`config.mk`:
```
export PLATFORM = ihp-sg13g2
export DESIGN_NAME = uart_tx_scheduler
export DESIGN_NICKNAME = d
export VERILOG_FILES = /design/src/rtl/uart_sched_pkg.sv /design/src/rtl/uart_rr_arbiter.sv /design/src/rtl/uart_tx_scheduler.sv
export SDC_FILE = /design/constraint.sdc
export NUM_CORES = 1
export LEC_CHECK = 0
export ABC_AREA = 1
export BUFFER_PORTS_ARGS = -buffer_cell sg13g2_buf_2
export CORE_MARGIN = 20
export CORE_UTILIZATION = 43
export CTS_CLUSTER_DIAMETER = 50
export DETAILED_ROUTE_END_ITERATION = 6
export GPL_ROUTABILITY_DRIVEN = 0
export PLACE_DENSITY = 0.85
export SYNTH_ARGS = -nofsm -noshare
export SYNTH_HDL_FRONTEND = slang
export SYNTH_SLANG_ARGS = --single-unit
```
`constraint.sdc`:
```
create_clock -name clk_i -period 1.1 [get_ports clk_i]
set_input_delay 0 -clock clk_i [delete_from_list [all_inputs] [get_ports clk_i]]
set_output_delay 0 -clock clk_i [all_outputs]
set_load 0.02 [all_outputs]
```
`src/rtl/uart_sched_pkg.sv`:
```
`default_nettype none
// ============================================================================
// Module   : uart_sched_pkg
// Brief    : Shared types and constants for the UART transmit scheduler.
// Revision : 1.0 - initial release
// ============================================================================
package uart_sched_pkg;

  typedef enum logic [2:0] {
    IDLE = 3'd0,
    LOAD = 3'd1,
    CMD  = 3'd2,
    POLL = 3'd3,
    DONE = 3'd4
  } state_t;

  localparam int CTRL_SEND_BIT = 0;
  localparam int CTRL_LEN_LSB  = 4;
  localparam int LEN_W         = 8;
  localparam int DATA_W        = 32;

  // Control word that starts a send of words 0..len.
  function automatic logic [DATA_W-1:0] ctrl_word(input logic [LEN_W-1:0] len);
    logic [DATA_W-1:0] w;
    w                          = '0;
    w[CTRL_SEND_BIT]           = 1'b1;
    w[CTRL_LEN_LSB +: LEN_W]   = len;
    return w;
  endfunction

endpackage
`default_nettype wire

```
`src/rtl/uart_rr_arbiter.sv`:
```
`default_nettype none
// ============================================================================
// Module   : uart_rr_arbiter
// Brief    : Combinational round-robin pick: first request at or after ptr.
// Revision : 1.0 - initial release
// ============================================================================
module uart_rr_arbiter #(
  parameter int N_REQ = 2,
  parameter int IDX_W = (N_REQ > 1) ? $clog2(N_REQ) : 1
) (
  input  logic [N_REQ-1:0] req,
  input  logic [IDX_W-1:0] ptr,
  output logic [N_REQ-1:0] gnt,
  output logic [IDX_W-1:0] idx,
  output logic             any
);

  logic [IDX_W:0]   sum;
  logic [IDX_W-1:0] cand;

  // Walk the requesters cyclically from the pointer and take the first hit.
  always_comb begin
    gnt  = '0;
    idx  = '0;
    any  = 1'b0;
    sum  = '0;
    cand = '0;
    for (int k = 0; k < N_REQ; k++) begin
      sum = {1'b0, ptr} + (IDX_W+1)'(k);
      if (sum >= (IDX_W+1)'(N_REQ)) begin
        sum = sum - (IDX_W+1)'(N_REQ);
      end
      cand = sum[IDX_W-1:0];
      if (!any && req[cand]) begin
        any       = 1'b1;
        gnt[cand] = 1'b1;
        idx       = cand;
      end
    end
  end

endmodule
`default_nettype wire

```
`src/rtl/uart_tx_scheduler.sv`:
```
`default_nettype none
// ============================================================================
// Module   : uart_tx_scheduler
// Brief    : Round-robin sharing of the UART register interface: loads the
//            granted requester's words, writes the send command, polls status.
// Revision : 1.0 - initial release
// ============================================================================
module uart_tx_scheduler
  import uart_sched_pkg::*;
#(
  parameter int N_REQ    = 2,
  parameter int POLL_GAP = 4
) (
  input  logic                    clk_i,
  input  logic                    reset_n_i,
  input  logic [N_REQ-1:0]        req_i,
  input  logic [N_REQ*LEN_W-1:0]  len_i,
  input  logic [N_REQ*DATA_W-1:0] word_i,
  input  logic [N_REQ-1:0]        word_valid_i,
  output logic [N_REQ-1:0]        word_ready_o,
  output logic [N_REQ-1:0]        gnt_o,
  output logic [N_REQ-1:0]        done_o,
  output logic                    busy_o,
  output logic                    wr_o,
  output logic                    reg_sel_o,
  output logic [DATA_W-1:0]       entrada_o,
  output logic [DATA_W-1:0]       addr_o,
  input  logic [DATA_W-1:0]       salida_i
);

  localparam int IDX_W = (N_REQ > 1) ? $clog2(N_REQ) : 1;
  localparam int CNT_W = $clog2(POLL_GAP + 1);

  state_t             state, state_nxt;
  logic [IDX_W-1:0]   ptr, ptr_nxt, sel, sel_nxt;
  logic [LEN_W-1:0]   len_q, len_nxt, idx, idx_nxt;
  logic [CNT_W-1:0]   cnt, cnt_nxt;
  logic [N_REQ-1:0]   ready_nxt, gnt_nxt, done_nxt;
  logic               busy_nxt, wr_nxt, reg_sel_nxt;
  logic [DATA_W-1:0]  entrada_nxt, addr_nxt;

  logic [N_REQ-1:0]   arb_gnt;
  logic [IDX_W-1:0]   arb_idx;
  logic               arb_any;

  logic [LEN_W-1:0]   lens  [N_REQ];
  logic [DATA_W-1:0]  words [N_REQ];

  // Only the send-in-progress flag of the readback is meaningful here.
  logic unused_salida;
  assign unused_salida = ^salida_i[DATA_W-1:1];

  for (genvar r = 0; r < N_REQ; r++) begin : g_unpack
    assign lens[r]  = len_i[LEN_W*r +: LEN_W];
    assign words[r] = word_i[DATA_W*r +: DATA_W];
  end

  uart_rr_arbiter #(
    .N_REQ (N_REQ),
    .IDX_W (IDX_W)
  ) u_arb (
    .req (req_i),
    .ptr (ptr),
    .gnt (arb_gnt),
    .idx (arb_idx),
    .any (arb_any)
  );

  // Next state and next values of every registered output.
  always_comb begin
    state_nxt   = state;
    ptr_nxt     = ptr;
    sel_nxt     = sel;
    len_nxt     = len_q;
    idx_nxt     = idx;
    cnt_nxt     = cnt;
    ready_nxt   = word_ready_o;
    gnt_nxt     = gnt_o;
    done_nxt    = '0;
    wr_nxt      = 1'b0;
    reg_sel_nxt = reg_sel_o;
    entrada_nxt = entrada_o;
    addr_nxt    = addr_o;
    case (state)
      IDLE: begin
        if (arb_any) begin
          state_nxt = LOAD;
          sel_nxt   = arb_idx;
          len_nxt   = lens[arb_idx];
          idx_nxt   = '0;
          gnt_nxt   = arb_gnt;
          ready_nxt = arb_gnt;
        end
      end
      LOAD: begin
        if (word_valid_i[sel] && word_ready_o[sel]) begin
          wr_nxt      = 1'b1;
          reg_sel_nxt = 1'b1;
          addr_nxt    = DATA_W'(idx);
          entrada_nxt = words[sel];
          idx_nxt     = idx + 1'b1;
          if (idx == len_q) begin
            ready_nxt = '0;
            state_nxt = CMD;
          end
        end
      end
      CMD: begin
        wr_nxt      = 1'b1;
        reg_sel_nxt = 1'b0;
        addr_nxt    = '0;
        entrada_nxt = ctrl_word(len_q);
        cnt_nxt     = '0;
        state_nxt   = POLL;
      end
      POLL: begin
        reg_sel_nxt = 1'b0;
        if (cnt == CNT_W'(POLL_GAP)) begin
          if (salida_i[0]) begin
            cnt_nxt = '0;
          end else begin
            done_nxt[sel] = 1'b1;
            state_nxt     = DONE;
          end
        end else begin
          cnt_nxt = cnt + 1'b1;
        end
      end
      DONE: begin
        gnt_nxt   = '0;
        ptr_nxt   = (sel == IDX_W'(N_REQ - 1)) ? '0 : sel + 1'b1;
        state_nxt = IDLE;
      end
      default: state_nxt = IDLE;
    endcase
    busy_nxt = (state_nxt != IDLE);
  end

  // State register plus registered outputs; reset leaves everything at zero.
  always_ff @(posedge clk_i or negedge reset_n_i) begin
    if (!reset_n_i) begin
      state        <= IDLE;
      ptr          <= '0;
      sel          <= '0;
      len_q        <= '0;
      idx          <= '0;
      cnt          <= '0;
      word_ready_o <= '0;
      gnt_o        <= '0;
      done_o       <= '0;
      busy_o       <= 1'b0;
      wr_o         <= 1'b0;
      reg_sel_o    <= 1'b0;
      entrada_o    <= '0;
      addr_o       <= '0;
    end else begin
      state        <= state_nxt;
      ptr          <= ptr_nxt;
      sel          <= sel_nxt;
      len_q        <= len_nxt;
      idx          <= idx_nxt;
      cnt          <= cnt_nxt;
      word_ready_o <= ready_nxt;
      gnt_o        <= gnt_nxt;
      done_o       <= done_nxt;
      busy_o       <= busy_nxt;
      wr_o         <= wr_nxt;
      reg_sel_o    <= reg_sel_nxt;
      entrada_o    <= entrada_nxt;
      addr_o       <= addr_nxt;
    end
  end

endmodule
`default_nettype wire

```
## After elaboration in Yosys (flattened, before gate mapping)

Index checks and enable logic that the tools add are counted.

- Register bits: 97
- Bits in latches: 0
- Memory bits (writable): 0
- Bits in read-only memories: 0
- Input port bits: 118
- Word-level logic and storage cells: 121
- Memories kept: 0

- Add/subtract/negate cells: 6
- $mul: 0
- Div/mod/pow operators: 0
- $lt $le $gt $ge: 10
- Equality and inequality tests: 10
- Shifts and indexed selects: 0
- Mux-type cells: 57
- Bitwise operators: 3
- Reduce and logical (&&, ||, !) cells: 21

Operator list:

| kind | number |
|---|---|
| two-way mux 32 bit | 5 |
| one-hot mux 32 bit (2 select lines) | 2 |
| two-way mux 8 bit | 5 |
| two-way mux 3 bit | 7 |
| two-way mux 1 bit | 20 |
| two-way mux 2 bit | 8 |
| one-hot mux 8 bit (2 select lines) | 1 |
| one-hot mux 3 bit (4 select lines) | 1 |
| AND reduction 2 bit | 5 |
| nonzero test 2 bit | 5 |
| adder 8 x 1 -> 8 bit, second input constant | 1 |
| equality test 8 bit | 1 |
| one-hot mux 2 bit (2 select lines) | 2 |
| equality test 3 x 2 -> 1 bit, second input constant | 2 |
| equality test 3 bit, second input constant | 2 |
| >= comparator 2 bit, second input constant | 3 |
| < comparator 1 x 2 -> 1 bit, second input constant | 3 |
| != test 2 bit, second input constant | 3 |
| one-hot mux 3 bit (2 select lines) | 1 |
| logical AND 1 bit | 5 |
| inverter 1 -> 2 bit | 2 |
| one-hot mux 1 bit (2 select lines) | 2 |
| AND reduction 4 bit | 1 |
| adder 3 x 1 -> 3 bit, second input constant | 1 |
| other kinds (14) | 19 |

## Longest topological paths before layout

Gate-level depths: netlist (run 1).

- Depth after elaboration: 12
- Gate-level depth with buffers: 12

## Modules after synthesis

A second synthesis (run 1) with hierarchy kept.

- Cells, all modules: 447
- Area, all modules: 6753.2 um^2

Modules (own cells, without submodules):

| module | times used | cells an instance | area an instance (um^2) |
|---|---|---|---|
| uart_tx_scheduler | 1 | 440 | 6678.8 |
| uart_rr_arbiter | 1 | 7 | 74.4 |

## Least setup slack after synthesis (run 1)

Ideal clock, no wire load.

- Path kind: register -> register
- Start: register sel
- End: register entrada_o[0]
- Library setup time: 0.123 ns
- Arrival: 0.892 ns
- Setup slack: 0.085 ns
- Stages on the path, launching flop included: 13
- Buffers on the path: 3
- Period minus slack after synthesis: 1.015 ns
- Cell sequence: dfrbpq_1 > buf_8 > inv_2 > nand3_1 > nand2_2 > nand2_2 > buf_8 > inv_8 > nor2_2 > buf_8 > inv_4 > nor2_2 > a21oi_2

- Cells in the longest elaborated chain, start to end: 6
- Elaborated cells on any way between the ends: 13

RTL lines:

| what | RTL line | RTL |
|---|---|---|
| start: declaration | uart_tx_scheduler.sv:35 | `logic [IDX_W-1:0] ptr, ptr_nxt, sel, sel_nxt;` |
| start signal: assignment | uart_tx_scheduler.sv:159 | `sel <= sel_nxt;` |
| inverter 1 -> 2 bit (implied by the code) | uart_tx_scheduler.sv:100 | `entrada_nxt = words[sel];` |
| two-way mux 32 bit (implied by the code) (3 in series) | uart_tx_scheduler.sv:100 |  |
| two-way mux 32 bit | uart_tx_scheduler.sv:96 | `if (word_valid_i[sel] && word_ready_o[sel]) begin` |
| one-hot mux 32 bit (2 select lines) | uart_tx_scheduler.sv:84 | `case (state)` |
| end signal: assignment | uart_tx_scheduler.sv:169 | `entrada_o <= entrada_nxt;` |
| end: declaration | uart_tx_scheduler.sv:26 | `output logic [DATA_W-1:0] entrada_o,` |

Parallel ways exist; a longest one is shown, timed or not. The select of a mux whose other input is x is not followed.
A chain may end at the register's enable or synchronous reset.

## Final worst setup path (run 1)

- Start: register sel
- End: register entrada_o[27]

Same word-level chain as after synthesis.

==> summary.md, run 1 <==
| Metric | Value |
|---|---|
| Status | finished with violations |
| Failing checks | max-fanout violations, negative setup slack |
| IO Port Bufs | 135 |
| Clock transition at the registers of the reported paths | 0.04 ns |
| Final Skew | 0.00696 ns |
| Via density | 6.09 |
| Leakage | 418 nW |
| Hold slack | 0.00560 ns |
| Antenna viol nets, final | 0 |
| Std cell rows | 32 |
| Nets | 833 |
| # IOs | 191 |
| Fmax achieved | 0.875 GHz |
| Hold path cells | 5 |
| Commonest non-fill, non-tap cells in the layout | buf_2, nand2_1, dlygate4sd3_1 |
| Yosys synthesis warning count | 1 |
| Clk sinks | 73 |
| Minimum clock period | 1.14 ns |
| Largest net degree at the start of global routing | 17 |
| DRC violations left | 0 |
| R2r worst-path depth | 4 |
| Inst Count DP | 607 |
| Final setup viols | 16 |
| Vias in the first global route | 4110 |
| Max Slew Vio Count | 0 |
| Share of cells above drive strength 1 | 28.3% |
| Hold endpoint | entrada_o[6]$_DFFE_PN0P_ |
| Drt wl/cell | 31.0 um |
| Diodes inserted | 0 |
| Seq cells post-synth | 73 |
| Setup ws final | -0.0425 ns |
| Power density over the cells | 1180 nW/um^2 |
| Area of the multi-input gates | 2560 sq um |
| H-tree depth | 4 |
| Min-delay worst type | input port to flip-flop |
| Global Route Usage Sum | 10.1% |
| Post-Syn Area | 6760 sq um |
| Chip Height | 165 um |
| CTS tree | built |
| Gr ovfl total | 0 |
| Initial DRC Count | 358 |
| Num CTS Buffers | 17 |
| Routed vias | 4383 |
| Final hold violations | 0 |
| Max Cap Viol | 0 |
| Post-synthesis cell count | 440 |
| Area growth syn-to-layout | 49.1% |
| Top-area cell type share of the netlist area | 52.9% |
| Post-synthesis sequential area ratio | 52.9% |
| Worst R2R Start | sel$_DFFE_PN0P_ |
| Relative slew margins | 90.1% |
| Syn_area_per_cell | 15.4 sq um |
| WP data arrival | 1.34 ns |
| Die W | 165 um |
| Detail Placement HPWL | 13500 um |
| Clock latency on the worst-skew pair | 0.34 ns |
| Dominant cell type by area after synthesis | dfrbpq_1 |
| Hold Crit Start | word_i[6] |
| Max-fanout violation count | 1 |
| DR pass1 iterations | 5 |
| Critical path class | flip-flop to flip-flop |
| Sequential cell area | 3580 sq um |
| Commonest non-fill, non-tap cell in the layout | buf_2 |
| Routed WL | 22300 um |
| Worst Max-Slew Pin Slew | 0.249 ns |
| Worst-path maximum fanout | 7 |
| Die area | 27300 sq um |
| Worst reg2reg path endpoint | entrada_o[27]$_DFFE_PN0P_ |
| Effective utilization at floorplan | 44.8% |
| Tap Cells | 0 |
| CTS max path bufs | 2 |
| RSZ-0062 raised after global routing | true |
| Root Driver | buf_4 |
| CP required | 1.30 ns |
| Core footprint | 15100 sq um |
| Initial antenna violation count | 0 |
| Startpoint Class | flip-flop |
| Total of fill cells in the finished design | 644 |
| Library cells used by synthesis | 28 |
| IR drop worst, VDD | 50.8 mV |
| Slack of the worst reg-to-reg path | -0.04 ns |
| CP endpoint kind | flip-flop |
| Synth area leaders | dfrbpq_1, nand2_1, o21ai_1 |
| Global-route wire length before repair | 29900 um |
| Final Non-Filler Cells | 720 |
| Tcrit/Tclk final | 104% |
==> repair_timing <==
| action | CTS | global route |
|---|---|---|
| gates resized for setup | 4 | 32 |
| setup endpoints to repair | 26 | 50 |
| setup buffers | 3 | 8 |
| pin swaps | 0 | 6 |
| hold buffers | 78 | 0 |
| hold endpoints to repair | 50 | 0 |
| gates cloned | 0 | 0 |
==> kinds of logic after synthesis <==
logic type	after synthesis	share of synthesized area [%]
and+or+nand+nor	177	21.6
xor gates and xnor gates	9	1.93
buffers and inverters	80	9.53
AOI/OAI and AO/OA	100	13.9
DFF	73	52.9
other	1	0.107
==> worst max-delay path, cell delays in order (launching register included) <==
cell and delay [ns]:
dfrbpq_2 0.21, buf_1 0.18, o21ai_1 0.10, dlygate4sd3_1 0.40, o21ai_1 0.11
==> worst max-delay path by stage <==
stage	slack [ns]	to	startpoint	cells after the start
CTS	0.003	entrada_o[26]$_DFFE_PN0P_	state[1]$_DFF_PN0_	9
detailed placement	-0.07	entrada_o[21]$_DFFE_PN0P_	sel$_DFFE_PN0P_	10
finish	-0.04	entrada_o[27]$_DFFE_PN0P_	sel$_DFFE_PN0P_	4
floorplan	0.08	entrada_o[0]$_DFFE_PN0P_	sel$_DFFE_PN0P_	12
global route	-0.11	idx[6]$_DFFE_PN0P_	sel$_DFFE_PN0P_	9
global placement	0.01	entrada_o[17]$_DFFE_PN0P_	sel$_DFFE_PN0P_	10
==> cell type report <==
cell class              count  area share [%]
clock buffers              17            3.89
clock inverters             7           0.378
inverters                  37            2.25
multi-input cells         286            25.4
flip-flops and latches     73            35.5
tie cells                  24            1.73
repair buffers            276            30.8
==> through the flow <==
stage | total power [mW] | cell area (sq um) | utilization (%) | setup WS (ns) | TNS (ns)
2_1_floorplan | 7.90 | 6920 | - | 0.0849 | 0
3_3_place_gp | 9.02 | 8150 | 54.0 | 0.0104 | 0
3_5_place_dp | 9.20 | 8150 | 54.0 | -0.0710 | -0.603
4_1_cts | 11.2 | 9880 | 65.5 | 0.00310 | 0
5_1_grt | 12.4 | 10100 | 66.7 | -0.115 | -2.95
6_report | 11.9 | 10100 | 66.7 | -0.0425 | -0.241
==> state kept, by name (all words and copies together), names as in the netlist, 2 cells and up <==
signal / cells
done_o: 2
entrada_o: 32
state: 3
addr_o: 8
idx: 8
len_q: 8
word_ready_o: 2
cnt: 3
gnt_o: 2
==> synth_stat cells (all sizes together) <==
cell and count:
nand3 14, nand2b 44, inv 37, a21oi 18, dfrbpq 73, xnor2 9, nor2 18, buf 43
a22oi 9, nand3b 1, o21ai 71, nand2 92, nor3 5, nand4 2, a21o 2, tielo 1
nor2b 1
==> report_power, final <==
group,switching (mW),internal [mW]
Sequential,0.523,5.13
Combinational,2.57,1.78
Clock,0.755,1.11
==> per-layer routing <==
| metal | GRT usage [%] | wire length [um] | part of all wire (%) |
|---|---|---|---|
| Metal5 | 0 | 0 | 0 |
| Metal4 | 1.14 | 2310 | 10 |
| Metal3 | 14.3 | 8920 | 40 |
| Metal2 | 26.4 | 11100 | 50 |
(Power assumes the default switching activity.)
==> run 2, diff against run 1 <==
--- a/config.mk
+++ b/config.mk
@@ -12,7 +12,7 @@
 export CTS_CLUSTER_DIAMETER = 50
 export DETAILED_ROUTE_END_ITERATION = 6
 export GPL_ROUTABILITY_DRIVEN = 0
-export PLACE_DENSITY = 0.85
+export PLACE_DENSITY = 0.78
 export SYNTH_ARGS = -nofsm -noshare
 export SYNTH_HDL_FRONTEND = slang
 export SYNTH_SLANG_ARGS = --single-unit
==> run 2 against run 1 <==
  * The run still ends with max-fanout violations, negative setup slack unresolved
  * Sequential share of layout area shrank 0.55 points
  * Clock power shrank 3%
  * Maximum frequency grew 1.3%
  * Die area is the same
  * Count of clock-buffer cells in the layout is the same
  * Via count shrank 7.3%
  * Wire length shrank 9.5%
  * Hold slack gained 0.022 ns
  * First-iteration DRC count shrank 39%
  * Sequential power shrank 1%
  * Largest cell class unchanged
==> summary.md, run 2 (same netlist as run 1, synthesis figures left out) <==
| Metric | Value |
|---|---|
| Clock latency on the worst-skew pair | 0.33 ns (was 0.34 ns) |
| Max Slew Vio Count | 0 (unchanged) |
| Final setup viols | 13 (was 16) |
| Commonest non-fill, non-tap cells in the layout | buf_2, nand2_1, dlygate4sd3_1 (unchanged) |
| IO Port Bufs | 135 (unchanged) |
| Tcrit/Tclk final | 103% (was 104%) |
| Fmax achieved | 0.887 GHz (was 0.875 GHz) |
| DRC violations left | 0 (unchanged) |
| Worst Setup Slack post-DPL | -0.0819 ns (was -0.0710 ns) |
| Global Route Usage Sum | 9.56% (was 10.1%) |
| Clk sinks | 73 (unchanged) |
| RSZ-0062 raised after global routing | true (unchanged) |
| Chip Height | 165 um (unchanged) |
| Status | finished with violations (unchanged) |
| Metal3 WL post-DR | 8230 um (was 8920 um) |
| DR pass1 iterations | 5 (unchanged) |
| H-tree depth | 4 (unchanged) |
| Nets | 836 (was 833) |
| Tap Cells | 0 (unchanged) |
| DRT Metal2 WL | 10500 um (was 11100 um) |
| Worst Max-Slew Pin Slew | 0.232 ns (was 0.249 ns) |
| Std cell rows | 32 (unchanged) |
| IR drop worst, VDD | 28.3 mV (was 50.8 mV) |
| CP endpoint kind | flip-flop (unchanged) |
| Routed WL | 20200 um (was 22300 um) |
| Minimum clock period | 1.13 ns (was 1.14 ns) |
| Initial antenna violation count | 0 (unchanged) |
| WP data arrival | 1.34 ns (about the same) |
| Area growth syn-to-layout | 51.3% (was 49.1%) |
| Die area | 27300 sq um (unchanged) |
| Largest register FFs | 32 (unchanged) |
| Clock transition at the registers of the reported paths | 0.03 ns (was 0.04 ns) |
| Power density over the cells | 1160 nW/um^2 (was 1180 nW/um^2) |
| Global-route wire length before repair | 28500 um (was 29900 um) |
| Final Skew | 0.00400 ns (was 0.00696 ns) |
| Vias in the first global route | 3990 (was 4110) |
| Drt wl/cell | 28.0 um (was 31.0 um) |
| Gr ovfl total | 0 (unchanged) |
| Metal4 Wirelength | 1410 um (was 2310 um) |
| CTS max path bufs | 2 (unchanged) |
| CP required | 1.31 ns (was 1.30 ns) |
| # IOs | 191 (unchanged) |
| Die W | 165 um (unchanged) |
| Routed vias | 4063 (was 4383) |
| Num CTS Buffers | 17 (unchanged) |
| Largest net degree at the start of global routing | 17 (unchanged) |
| Worst-path maximum fanout | 8 (was 7) |
| Failing checks | max-fanout violations, negative setup slack (unchanged) |
| Core footprint | 15100 sq um (unchanged) |
| Critical path class | flip-flop to flip-flop (unchanged) |
| Min-delay worst type | input port to flip-flop (unchanged) |
| Antenna viol nets, final | 0 (unchanged) |
| Effective utilization at floorplan | 44.8% (unchanged) |
| Commonest non-fill, non-tap cell in the layout | buf_2 (unchanged) |
| Leakage | 411 nW (was 418 nW) |
| Detail Placement HPWL | 13400 um (was 13500 um) |
| Root Driver | buf_4 (unchanged) |
| Setup ws final | -0.0280 ns (was -0.0425 ns) |
| Max-fanout violation count | 1 (unchanged) |
| Max Cap Viol | 0 (unchanged) |
| Final hold violations | 0 (unchanged) |
| Via density | 5.62 (was 6.09) |
| Most flop-heavy register | entrada_o (unchanged) |
| Startpoint Class | flip-flop (unchanged) |
| Setup TNS Final | -0.118 ns (was -0.241 ns) |
| Diodes inserted | 0 (unchanged) |
| CTS tree | built (unchanged) |
| Relative slew margins | 90.8% (was 90.1%) |
| Share of cells above drive strength 1 | 29.0% (was 28.3%) |
| Initial DRC Count | 218 (was 358) |
## run 2: cell types whose count changed in the layout (fill, tap and decap cells not counted), sizes merged
cell         change
dlygate4sd3      +2
buf              +1
## run 2: power by group
group,internal (mW),switching [mW]
Clock,1.11,0.708
Combinational,1.96,2.47
Sequential,5.13,0.468
## run 2: path summary, 6_finish.rpt
path                                                start                        end  cells past startpoint  slack, ns
worst min register to register  entrada_o[24]$_DFFE_PN0P_  entrada_o[24]$_DFFE_PN0P_                      2       0.29
max in group asynchronous                       reset_n_i   entrada_o[0]$_DFFE_PN0P_                      4       0.44
worst max register to register         state[0]$_DFF_PN0_         idx[6]$_DFFE_PN0P_                      9      -0.03
worst min-delay path                           word_i[35]   entrada_o[3]$_DFFE_PN0P_                      4       0.03
worst max-delay path                   state[0]$_DFF_PN0_         idx[6]$_DFFE_PN0P_                      9      -0.03
min in group asynchronous                       reset_n_i  entrada_o[10]$_DFFE_PN0P_                      2       0.27
## run 2: timing repair
item                                   CTS  global route
setup endpoints to repair               38            56
gates resized for setup                 13            38
hold buffers                            81             2
pin swaps                                1             4
endpoints found under the hold margin   50             2
setup buffers                            2             9
## run 2: layout make-up
| class | instances | area, sq um |
|---|---|---|
| fill | 648 | 4870 |
| sequential | 73 | 3580 |
| timing repair buffer | 279 | 3250 |
| multi-input combinational | 286 | 2560 |
| clock buffer | 17 | 392 |
| inverter | 37 | 229 |
| tie | 24 | 174 |
| clock inverter | 7 | 38.1 |
## run 2: through the flow
stage | std cells | power, mW | utilization (%) | instance area, sq um | hold WS [ns]
after CTS | 715 | 11.3 | 65.9 | 9950 | 0.0114
after global placement | 608 | 9.01 | 53.8 | 8120 | 0.183
after floorplan | 463 | 7.90 | - | 6920 | 0.0970
after detailed placement | 608 | 9.17 | 53.8 | 8120 | 0.182
final | 723 | 11.8 | 67.7 | 10200 | 0.0274
after global routing | 723 | 12.4 | 67.7 | 10200 | 0.0135
## run 2: worst max-delay path: stages, from the launching register on
cell,delay [ns]
dfrbpq_1,0.22
inv_2,0.07
nor3_2,0.12
nand2_2,0.12
buf_1,0.09
buf_2,0.07
nand2_2,0.09
nand2b_2,0.08
xnor2_1,0.10
nor2_1,0.05
## run 2: routing by layer
layer / vias to the layer above / GRT usage (%) / share of wire (%)
Metal3: 198 / 13.8 / 41
Metal1: 1998 / - / -
Metal2: 1862 / 24.7 / 52
Metal4: 5 / 1.11 / 7.0
Metal5: - / 0 / 0.14
==> run 3, diff against run 2 <==
--- a/config.mk
+++ b/config.mk
@@ -7,7 +7,7 @@
 export LEC_CHECK = 0
 export ABC_AREA = 1
 export BUFFER_PORTS_ARGS = -buffer_cell sg13g2_buf_2
-export CORE_MARGIN = 20
+export CORE_MARGIN = 30
 export CORE_UTILIZATION = 43
 export CTS_CLUSTER_DIAMETER = 50
 export DETAILED_ROUTE_END_ITERATION = 6
==> constraint.sdc (replaced) <==
create_clock -name clk_i -period 1.45 [get_ports clk_i]
set_input_delay 0 -clock clk_i [delete_from_list [all_inputs] [get_ports clk_i]]
set_output_delay 0 -clock clk_i [all_outputs]
set_load 0.02 [all_outputs]
==> run 3 against run 2 <==
  * Count of clock-buffer cells in the layout unchanged
  * Utilization is 4.8 points lower
  * Critical path type unchanged
  * The run ends with max-fanout violations unresolved
  * Global-route usage shrank 1.6 points
==> summary.md, run 3 (same netlist as run 1, synthesis figures left out) <==
| Metric | Value |
|---|---|
| Final setup viols | 0 (was 13) |
| Initial DRC Count | 201 (was 218) |
| Diodes inserted | 0 (unchanged) |
| CP required | 1.65 ns (was 1.31 ns) |
| H-tree depth | 4 (unchanged) |
| Leakage | 455 nW (was 411 nW) |
| Chip Height | 185 um (was 165 um) |
| Num CTS Buffers | 17 (unchanged) |
| Share of cells above drive strength 1 | 25.1% (was 29.0%) |
| WP data arrival | 1.55 ns (was 1.34 ns) |
| Hold Crit Start | word_i[7] (was word_i[35]) |
| Largest register FFs | 32 (unchanged) |
| Clock transition at the registers of the reported paths | 0.03 ns (about the same) |
| Worst R2R Start | sel$_DFFE_PN0P_ (was state[0]$_DFF_PN0_) |
| Clock latency on the worst-skew pair | 0.33 ns (about the same) |
| Die W | 185 um (was 165 um) |
| Relative slew margins | 90.7% (was 90.8%) |
| Most flop-heavy register | entrada_o (unchanged) |
| Fmax achieved | 0.745 GHz (was 0.887 GHz) |
| Root Driver | buf_4 (unchanged) |
| Min-delay worst type | input port to flip-flop (unchanged) |
| Worst Max-Slew Pin Slew | 0.234 ns (was 0.232 ns) |
| DRC violations left | 0 (unchanged) |
| Max Slew Vio Count | 0 (unchanged) |
| CTS max path bufs | 2 (unchanged) |
| Hold endpoint | entrada_o[7]$_DFFE_PN0P_ (was entrada_o[3]$_DFFE_PN0P_) |
| Slowest CP cell | dlygate4sd3_1 (was dfrbpq_1) |
| Hold slack | 0.0144 ns (was 0.0274 ns) |
| Hold path cells | 5 (was 4) |
| Tcrit/Tclk final | 92.6% (was 103%) |
| RSZ-0062 raised after global routing | false (was true) |
| DR pass1 iterations | 4 (was 5) |
| Clk sinks | 73 (unchanged) |
| Nets | 817 (was 836) |
| Max-fanout violation count | 1 (unchanged) |
| Worst setup startpoint | sel$_DFFE_PN0P_ (was state[0]$_DFF_PN0_) |
| Commonest non-fill, non-tap cell in the layout | buf_2 (unchanged) |
| Final hold violations | 0 (unchanged) |
| Effective utilization at floorplan | 43.4% (was 44.8%) |
| Largest net degree at the start of global routing | 17 (unchanged) |
| Routed WL | 20700 um (was 20200 um) |
| Switching pwr | 2.66 mW (was 3.64 mW) |
| Total of fill cells in the finished design | 724 (was 648) |
| Core footprint | 15600 sq um (was 15100 sq um) |
| CP endpoint kind | flip-flop (unchanged) |
| Global Route Usage Sum | 7.97% (was 9.56%) |
| Max Cap Viol | 0 (unchanged) |
| Power density over the cells | 888 nW/um^2 (was 1160 nW/um^2) |
| Via density | 5.58 (was 5.62) |
| Failing checks | max-fanout violations (was max-fanout violations, negative setup slack) |
| Antenna viol nets, final | 0 (unchanged) |
| Commonest non-fill, non-tap cells in the layout | buf_2, nand2_1, dlygate4sd3_1 (unchanged) |
| Switch share | 30.6% (was 30.7%) |
| Setup TNS Final | 0 ns (was -0.118 ns) |
| IO Port Bufs | 135 (unchanged) |
| Global-route wire length before repair | 29800 um (was 28500 um) |
| Critical path class | flip-flop to flip-flop (unchanged) |
| Routed vias | 3928 (was 4063) |
| Worst-path maximum fanout | 8 (unchanged) |
| Area growth syn-to-layout | 45.0% (was 51.3%) |
| Logic pwr share | 35.4% (was 37.3%) |
| Final Skew | 0.00333 ns (was 0.00400 ns) |
| Tap Cells | 0 (unchanged) |
| CTS tree | built (unchanged) |
| Inst Count DP | 599 (was 608) |
| Minimum clock period | 1.34 ns (was 1.13 ns) |
| Sequential share of power | 48.8% (was 47.3%) |
| Sequential cell area | 3580 sq um (about the same) |
| IR drop worst, VDD | 17.5 mV (was 28.3 mV) |
| R2r worst-path depth | 6 (was 9) |
| Status | finished with violations (unchanged) |
| Gr ovfl total | 0 (unchanged) |
| Drt wl/cell | 29.5 um (was 28.0 um) |
| Initial antenna violation count | 0 (unchanged) |
| Slack of the worst reg-to-reg path | 0.11 ns (was -0.03 ns) |
| Startpoint Class | flip-flop (unchanged) |
| Worst reg2reg path endpoint | entrada_o[17]$_DFFE_PN0P_ (was idx[6]$_DFFE_PN0P_) |
| Clock power share | 15.8% (was 15.4%) |
| Area of the multi-input gates | 2530 sq um (was 2560 sq um) |
| # IOs | 191 (unchanged) |
| Std cell rows | 33 (was 32) |
| Max incr delay on CP | 0.41 ns (was 0.22 ns) |
| Die area | 34400 sq um (was 27300 sq um) |
| Detail Placement HPWL | 14900 um (was 13400 um) |
| Cell Int Power | 6.04 mW (was 8.20 mW) |
| Vias in the first global route | 4012 (was 3990) |
| Final Non-Filler Cells | 704 (was 723) |
| CP dominant cell by count | o21ai_1 (was nand2_2) |
| Critical path cell sequence | buf_2, buf_1, nand2b_1, o21ai_1, dlygate4sd3_1, o21ai_1 (was inv_2, nor3_2, nand2_2, buf_1, buf_2, nand2_2, nand2b_2, xnor2_1, nor2_1) |
| Pwr Total | 8.70 mW (was 11.8 mW) |
## run 3: stage by stage
stage / cell area (sq um) / utilization (%) / worst slack (ns)
4_1_cts: 9750 / 62.7 / 0.00672
3_3_place_gp: 8050 / 51.7 / 0.215
5_1_grt: 9800 / 62.9 / 0.0213
2_1_floorplan: 6920 / - / 0.435
3_5_place_dp: 8050 / 51.7 / 0.128
6_report: 9800 / 62.9 / 0.108
## run 3: worst max path at each step
stage,endpoint,slack [ns],cells past startpoint
floorplan,entrada_o[0]$_DFFE_PN0P_,0.43,12
detailed placement,entrada_o[20]$_DFFE_PN0P_,0.13,6
global route,len_q[4]$_DFFE_PN0P_,0.02,9
finish,entrada_o[17]$_DFFE_PN0P_,0.11,6
global placement,entrada_o[3]$_DFFE_PN0P_,0.21,6
CTS,len_q[4]$_DFFE_PN0P_,0.007,9
## run 3: layout make-up
type	count	share of cell area, %
timing repair buffer	260	29.2
clock buffer	17	4.00
sequential	73	36.5
clock inverter	7	0.389
tie	24	1.78
inverter	37	2.28
multi-input combinational	286	25.8
## run 3: power groups by stage
| stage | registers [mW] | clock network (mW) | logic (mW) |
|---|---|---|---|
| 2_1_floorplan | 4.49 | 0 | 1.50 |
| 3_3_place_gp | 4.24 | 0 | 2.60 |
| 3_5_place_dp | 4.26 | 0 | 2.69 |
| 4_1_cts | 4.24 | 1.39 | 3.00 |
| 5_1_grt | 4.30 | 1.47 | 3.38 |
| 6_report | 4.25 | 1.37 | 3.08 |
## run 3: what timing repair did
item	in CTS	in global routing
setup endpoints to repair	0	10
resized for setup	0	6
hold buffers	78	0
hold endpoints to repair	49	0
setup buffers	0	3
## run 3: routing by layer
layer	routed length, um	GRT usage [%]	up-vias	share of wire [%]
Metal1	-	-	1964	-
Metal2	10900	20.7	1834	53
Metal3	9070	12.0	130	44
Metal4	738	0.117	0	3.6
Metal5	0	0	-	0
## run 3: worst max-delay path: cells and delay by family, from the launching register on
| family | cells | cell delay (ns) |
|---|---|---|
| buffers and inverters | 3 | 0.76 |
| flip-flops | 1 | 0.24 |
| AO/OA/AOI/OAI | 2 | 0.12 |
| AND/OR/NAND/NOR | 1 | 0.10 |
